[src/rtl/vrf_pkg.sv]
// Shared defaults, clear-FSM state encoding and lane/vector types for the vector register file.
`timescale 1ns/1ps
package vrf_pkg;

    localparam int VRF_DATA_WIDTH  = 8;
    localparam int VRF_VECTOR_SIZE = 8;
    localparam int VRF_REGNUM      = 16;

    typedef enum logic {
        IDLE,
        CLEAR
    } clr_state_t;

    typedef logic [VRF_DATA_WIDTH-1:0] lane_t;
    typedef lane_t [VRF_VECTOR_SIZE-1:0] vec_t;

endpackage

[src/rtl/vrf_scoreboard.sv]
// Pending-write scoreboard: one busy bit per vector register, set on allocate,
// cleared by an accepted write or by the bulk-clear sweep.
`timescale 1ns/1ps
module vrf_scoreboard #(
    parameter int REGNUM       = 16,
    parameter int ADDRESSWIDTH = $clog2(REGNUM)
) (
    input  logic                    clk,
    input  logic                    rst_n,
    input  logic                    set_en,
    input  logic [ADDRESSWIDTH-1:0] set_addr,
    input  logic                    clr_en,
    input  logic [ADDRESSWIDTH-1:0] clr_addr,
    input  logic                    wipe_en,
    input  logic [ADDRESSWIDTH-1:0] wipe_addr,
    input  logic [ADDRESSWIDTH-1:0] ra1,
    input  logic [ADDRESSWIDTH-1:0] ra2,
    output logic                    busy1,
    output logic                    busy2
);

    localparam logic [ADDRESSWIDTH:0] LIMIT = (ADDRESSWIDTH+1)'(REGNUM);

    logic [REGNUM-1:0] busy;

    always_ff @(posedge clk or negedge rst_n) begin
        if (!rst_n) begin
            busy <= '0;
        end else begin
            if (clr_en)
                busy[clr_addr] <= 1'b0;
            // NOTE: the last non-blocking assignment to a bit wins, so ordering the set after the clear gives set priority.
            if (set_en)
                busy[set_addr] <= 1'b1;
            if (wipe_en)
                busy[wipe_addr] <= 1'b0;
        end
    end

    assign busy1 = ({1'b0, ra1} < LIMIT) ? busy[ra1] : 1'b0;
    assign busy2 = ({1'b0, ra2} < LIMIT) ? busy[ra2] : 1'b0;

endmodule

[src/rtl/vec_reg_bank.sv]
// Vector register file: lane-masked writes, two combinational read ports, busy scoreboard, bulk clear.
// Optional macro VRF_BYPASS_EN forwards same-cycle write data onto matching read ports.
`timescale 1ns/1ps
module vec_reg_bank
    import vrf_pkg::*;
#(
    parameter int DATA_WIDTH   = VRF_DATA_WIDTH,
    parameter int VECTOR_SIZE  = VRF_VECTOR_SIZE,
    parameter int REGNUM       = VRF_REGNUM,
    parameter int ADDRESSWIDTH = $clog2(REGNUM)
) (
    input  logic                              clk,
    input  logic                              rst_n,
    input  logic                              we,
    input  logic [ADDRESSWIDTH-1:0]           wa,
    input  logic [VECTOR_SIZE*DATA_WIDTH-1:0] wd,
    input  logic [VECTOR_SIZE-1:0]            wmask,
    input  logic [ADDRESSWIDTH-1:0]           ra1,
    input  logic [ADDRESSWIDTH-1:0]           ra2,
    output logic [VECTOR_SIZE*DATA_WIDTH-1:0] rd1,
    output logic [VECTOR_SIZE*DATA_WIDTH-1:0] rd2,
    input  logic                              alloc_valid,
    input  logic [ADDRESSWIDTH-1:0]           alloc_addr,
    output logic                              busy1,
    output logic                              busy2,
    input  logic                              clr_start,
    output logic                              clr_busy,
    output logic                              clr_done
);

    localparam int VW = VECTOR_SIZE * DATA_WIDTH;
    localparam logic [ADDRESSWIDTH:0]   LIMIT = (ADDRESSWIDTH+1)'(REGNUM);
    localparam logic [ADDRESSWIDTH-1:0] LAST  = ADDRESSWIDTH'(REGNUM - 1);

    clr_state_t              state;
    logic [ADDRESSWIDTH-1:0] cnt;
    logic [VW-1:0]           mem [REGNUM];

    logic wa_ok, alloc_ok, ra1_ok, ra2_ok;
    logic wr_en, alloc_en;

    // Addresses past REGNUM exist only when REGNUM is not a power of two.
    assign wa_ok    = ({1'b0, wa} < LIMIT);
    assign alloc_ok = ({1'b0, alloc_addr} < LIMIT);
    assign ra1_ok   = ({1'b0, ra1} < LIMIT);
    assign ra2_ok   = ({1'b0, ra2} < LIMIT);

    assign clr_busy = (state == CLEAR);
    assign wr_en    = we && !clr_busy && wa_ok;
    assign alloc_en = alloc_valid && !clr_busy && alloc_ok;

    always_ff @(posedge clk or negedge rst_n) begin
        if (!rst_n) begin
            state    <= IDLE;
            cnt      <= '0;
            clr_done <= 1'b0;
        end else begin
            clr_done <= 1'b0;
            case (state)
                IDLE: begin
                    if (clr_start) begin
                        state <= CLEAR;
                        cnt   <= '0;
                    end
                end
                CLEAR: begin
                    if (cnt == LAST) begin
                        state    <= IDLE;
                        cnt      <= '0;
                        clr_done <= 1'b1;
                    end else begin
                        cnt <= cnt + 1'b1;
                    end
                end
                default: state <= IDLE;
            endcase
        end
    end

    // NOTE: the storage is flops, not a RAM macro, because reset must zero every register immediately.
    always_ff @(posedge clk or negedge rst_n) begin
        if (!rst_n) begin
            for (int r = 0; r < REGNUM; r++)
                mem[r] <= '0;
        end else if (clr_busy) begin
            mem[cnt] <= '0;
        end else if (wr_en) begin
            for (int l = 0; l < VECTOR_SIZE; l++)
                if (wmask[l])
                    mem[wa][l*DATA_WIDTH +: DATA_WIDTH] <= wd[l*DATA_WIDTH +: DATA_WIDTH];
        end
    end

`ifdef VRF_BYPASS_EN
    function automatic logic [VW-1:0] forward(input logic [VW-1:0] stored, input logic hit);
        forward = stored;
        if (hit)
            for (int l = 0; l < VECTOR_SIZE; l++)
                if (wmask[l])
                    forward[l*DATA_WIDTH +: DATA_WIDTH] = wd[l*DATA_WIDTH +: DATA_WIDTH];
    endfunction
`endif

    // NOTE: every output of a combinational block gets a value on every path first, so no latch is inferred.
    always_comb begin
        rd1 = ra1_ok ? mem[ra1] : '0;
        rd2 = ra2_ok ? mem[ra2] : '0;
`ifdef VRF_BYPASS_EN
        rd1 = forward(rd1, wr_en && (ra1 == wa));
        rd2 = forward(rd2, wr_en && (ra2 == wa));
`endif
    end

    vrf_scoreboard #(
        .REGNUM       (REGNUM),
        .ADDRESSWIDTH (ADDRESSWIDTH)
    ) u_scoreboard (
        .clk       (clk),
        .rst_n     (rst_n),
        .set_en    (alloc_en),
        .set_addr  (alloc_addr),
        .clr_en    (wr_en),
        .clr_addr  (wa),
        .wipe_en   (clr_busy),
        .wipe_addr (cnt),
        .ra1       (ra1),
        .ra2       (ra2),
        .busy1     (busy1),
        .busy2     (busy2)
    );

endmodule

[config.mk]
export PLATFORM = ihp-sg13g2
export DESIGN_NAME = vec_reg_bank
export DESIGN_NICKNAME = d
export VERILOG_FILES = /design/src/rtl/vrf_pkg.sv /design/src/rtl/vrf_scoreboard.sv /design/src/rtl/vec_reg_bank.sv
export SDC_FILE = /design/constraint.sdc
export NUM_CORES = 2
export LEC_CHECK = 0
export BUFFER_PORTS_ARGS = -buffer_cell sg13g2_buf_2
export CORE_MARGIN = 20
export CORE_UTILIZATION = 23
export CTS_CLUSTER_SIZE = 6
export DETAILED_ROUTE_END_ITERATION = 10
export REMOVE_ABC_BUFFERS = 1
export SLEW_MARGIN = 40
export SYNTH_ARGS = -nofsm -noshare
export SYNTH_HDL_FRONTEND = slang
export SYNTH_SLANG_ARGS = --single-unit
[constraint.sdc]
create_clock -name clk -period 1.4 [get_ports clk]
set_clock_uncertainty 0.1 [all_clocks]
set_input_delay 0.28 -clock clk [delete_from_list [all_inputs] [get_ports clk]]
set_output_delay 0.28 -clock clk [all_outputs]
set_load 0.01 [all_outputs]
==> impl_metrics.tcl <==
set metrics [dict create \
    row_count 183 \
    dr.pass1.iters 5 \
    synthDistinctLibCells 40 \
    grt_pass1_wl_um 463000 \
    vias 49391 \
    numCtsBuffers 224 \
    drv_fanout 1 \
    finalCritPeriodShare_pct 127 \
    crit_chain "buf_1 > mux4_1 > a22oi_1 > nand2_2 > buf_8 > buf_8" \
    die_area_um2 544000 \
    ir_drop_mv 28.3 \
    route.metal4.wl_um 14900 \
    cp_slowest_stage_delay_ns 0.27 \
    cts_buffer_depth 4 \
    mostFrequentLayoutCells "a21o_1 (899), and2_1 (695), dfrbpq_1 (693), buf_8 (610), mux4_1 (520)" \
    area_delta_synth_final_pct 29.0 \
    fin_crit_ns 1.78 \
    dp_hpwl_um 256000 \
    setup_viol 212 \
    fp.dieW_um 737 \
    p_leak_nw 22600 \
    required_ns 1.02 \
    min_to "mem[59]" \
    dpl.cell_count 6181 \
    netlist.area_leader.share_pct 45.8 \
    hold_viol 0 \
    relSlewSlack_pct 85.5 \
    status "finished with violations" \
    routedWlPerCell_um 50.5 \
    grt_util_all_layers_pct 7.58 \
    metal2Wirelength_um 159000 \
    drt_first_iter_violations 3042 \
    slew_violations 0 \
    viasPerCell 7.47 \
    critPathTopFamily "multiplexers" \
    p_switching_w 0.0222 \
    n_tap_cell 0 \
    synth_top_area_cell "dfrbpq_1" \
    synth.avg_cell_area_um2 21.4 \
    hold_path_class "in2reg" \
    crit_type "reg2out" \
    ys_warn_count 1 \
    initial_utilization_pct 23.2 \
    layout-drive-gt1-share_pct 32.8 \
    floorplan.die.height_um 737 \
    fin_cells 6616 \
    cts_tree "done" \
    synth_area_leaders "dfrbpq_1 (46%), mux4_1 (18%), a21o_1 (10%)" \
    num_io_pins 225 \
    reg2reg_slack_ns -0.03 \
    maxCapViolCount 0 \
    r2r.worst_path.cells 9 \
    clkPwrFrac_pct 35.5 \
    min_path_cells 4 \
    netlist_instances 5215 \
    r2r_start "clr_busy" \
    final_common_cell "a21o_1" \
    overflow 0 \
    worstMarginPinSlew_ns 0.364 \
    p_comb_share_pct 19.4 \
    place_congestion 0.496 \
    wl_metal3_um 159000 \
    crit_fanout 3 \
    wl_um 334000 \
    fmax_mhz 562 \
    p_int_w 0.0790 \
    fin_setup_tns_ns -30.82 \
    worstSetupStartpointType "flip-flop" \
    port_buffers 224 \
    hold_ws_ns 0.113 \
    grt_antenna_before_repair 9 \
    hp-start "wd[59]" \
    crit_slowest_cell "mux4_1" \
    fill_cells 30425 \
    root_buffer "buf_16" \
    core_um2 482000 \
    clk_latency_ns 0.46 \
    cp.buffers_inverters 3 \
    violations "fanout limit, setup timing" \
    cp-end-kind "primary output" \
    grt_pass1_vias 50528 \
    synthesis.area_um2 112000 \
    grt_max_degree 17 \
    antenna_cells 0 \
    htreeDepth 5 \
    ys_seq_area_share_pct 45.8 \
    clock_sinks 1046 \
    crit_top_cell "buf_8" \
    clk_transition_reported_paths_ns 0.02 \
    drc 0 \
    cp.arrival_ns 1.40 \
    nets 6695 \
    utilization_pct 29.9 \
    drtAntennaViolNets 0 \
    pwr-share-seq_pct 45.1 \
    rsz0062_at_grt "true" \
    r2r-end "mem[884]" \
    fin_ws_ns -0.380 \
    swShare_pct 21.9 \
    powerDensity_nw_per_um2 702 \
    ys_ff_latch 1046 \
]
what timing repair did:
item | CTS | global route
endpoints found under the setup margin | 472 | 1028
setup buffers | 115 | 98
hold endpoints to repair | 81 | 2
hold buffers | 60 | 2
pin swaps | 288 | 538
gates resized for setup | 607 | 393
worst max-delay path by stage:
stage | start | to | slack (ns) | cells past startpoint
2_1_floorplan | wa[0] | mem[0] | -1.73 | 4
3_3_place_gp | ra1[2] | rd1[18] | -0.72 | 9
3_5_place_dp | ra1[0] | rd1[58] | -0.75 | 10
4_1_cts | mem[278] | rd1[22] | -0.44 | 4
5_1_grt | mem[277] | rd1[21] | -0.64 | 4
6_report | mem[277] | rd2[21] | -0.38 | 6
final cells by class:
| class | instances | area (µm²) | area share (%) |
|---|---|---|---|
| inverter | 139 | 764 | 0.530 |
| clock buffer | 239 | 10800 | 7.52 |
| sequential | 1046 | 51900 | 36.0 |
| multi-input combinational | 3347 | 50100 | 34.7 |
| timing repair buffer | 1844 | 30700 | 21.3 |
| clock inverter | 1 | 10.9 | 0.00755 |
power groups by stage:
stage                     Combinational, W  Sequential (W)  Clock, W
after floorplan                    0.00647          0.0452         0
after global placement              0.0175          0.0456         0
after detailed placement            0.0177          0.0457         0
after CTS                           0.0185          0.0456    0.0358
after global routing                0.0205          0.0458    0.0371
final                               0.0196          0.0457    0.0359
routing by layer:
metal	part of all wire (%)	vias up	track usage (%)
Metal1	-	22998	-
Metal2	48	24471	17.1
Metal3	48	1869	13.2
Metal4	4.4	53	0.320
Metal5	0.18	-	0.0154
worst reg2reg max path: stages, from the launching register on:
cell	delay (ns)
dfrbpq_2	0.19
nor2b_2	0.11
buf_8	0.14
buf_16	0.09
buf_16	0.07
buf_1	0.07
and3_2	0.19
buf_8	0.10
nor2b_2	0.11
a21o_1	0.10
Yosys cell counts:
| library cell | number |
|---|---|
| and3_2 | 58 |
| inv_1 | 137 |
| nor3_1 | 4 |
| a21oi_2 | 23 |
| buf_8 | 172 |
| nand2b_2 | 3 |
| a22oi_1 | 376 |
| nand2_1 | 279 |
| nand3b_1 | 1 |
| or4_1 | 1 |
| nor3_2 | 2 |
| xor2_1 | 1 |
| nor2_2 | 4 |
| or3_1 | 1 |
| xnor2_1 | 2 |
| a21o_1 | 899 |
| and4_1 | 6 |
| o21ai_1 | 158 |
| nand4_1 | 2 |
| buf_1 | 34 |
| nand2b_1 | 9 |
| inv_2 | 1 |
| dfrbpq_1 | 1046 |
| nand2_2 | 6 |
| buf_2 | 239 |
| and2_1 | 706 |
| nor2b_2 | 4 |
| buf_4 | 222 |
| nor2b_1 | 200 |
| and2_2 | 1 |
| a221oi_1 | 14 |
| buf_16 | 16 |
| a21oi_1 | 10 |
| or2_1 | 2 |
| mux4_1 | 520 |
| nor2_1 | 23 |
| and3_1 | 9 |
| nand3_1 | 22 |
| inv_4 | 1 |
| nor4_1 | 1 |
per-stage QoR:
stage | area [µm²] | setup WS, ns | power [W]
after floorplan | 101000 | -1.73 | 0.0517
after global placement | 126000 | -0.716 | 0.0631
after detailed placement | 126000 | -0.746 | 0.0634
after CTS | 141000 | -0.437 | 0.0998
after global routing | 144000 | -0.639 | 0.104
final | 144000 | -0.380 | 0.101
flip-flops by register name, indices dropped and copies added (netlist names):
signal / count
clr_busy: 1
clr_done: 1
cnt: 4
mem: 1024
u_scoreboard.busy: 16
kinds of logic (layout without fill, tap and decap cells):
group | Yosys count | after routing | synth area share [%]
compound gates | 1480 | 1480 | 15.7
mux | 520 | 520 | 17.7
flops | 1046 | 1046 | 45.8
buf+inv | 822 | 2223 | 10.0
simple gates | 1344 | 1344 | 10.7
xor+xnor | 3 | 3 | 0.0389
Power figures use the tool's default switching activity.
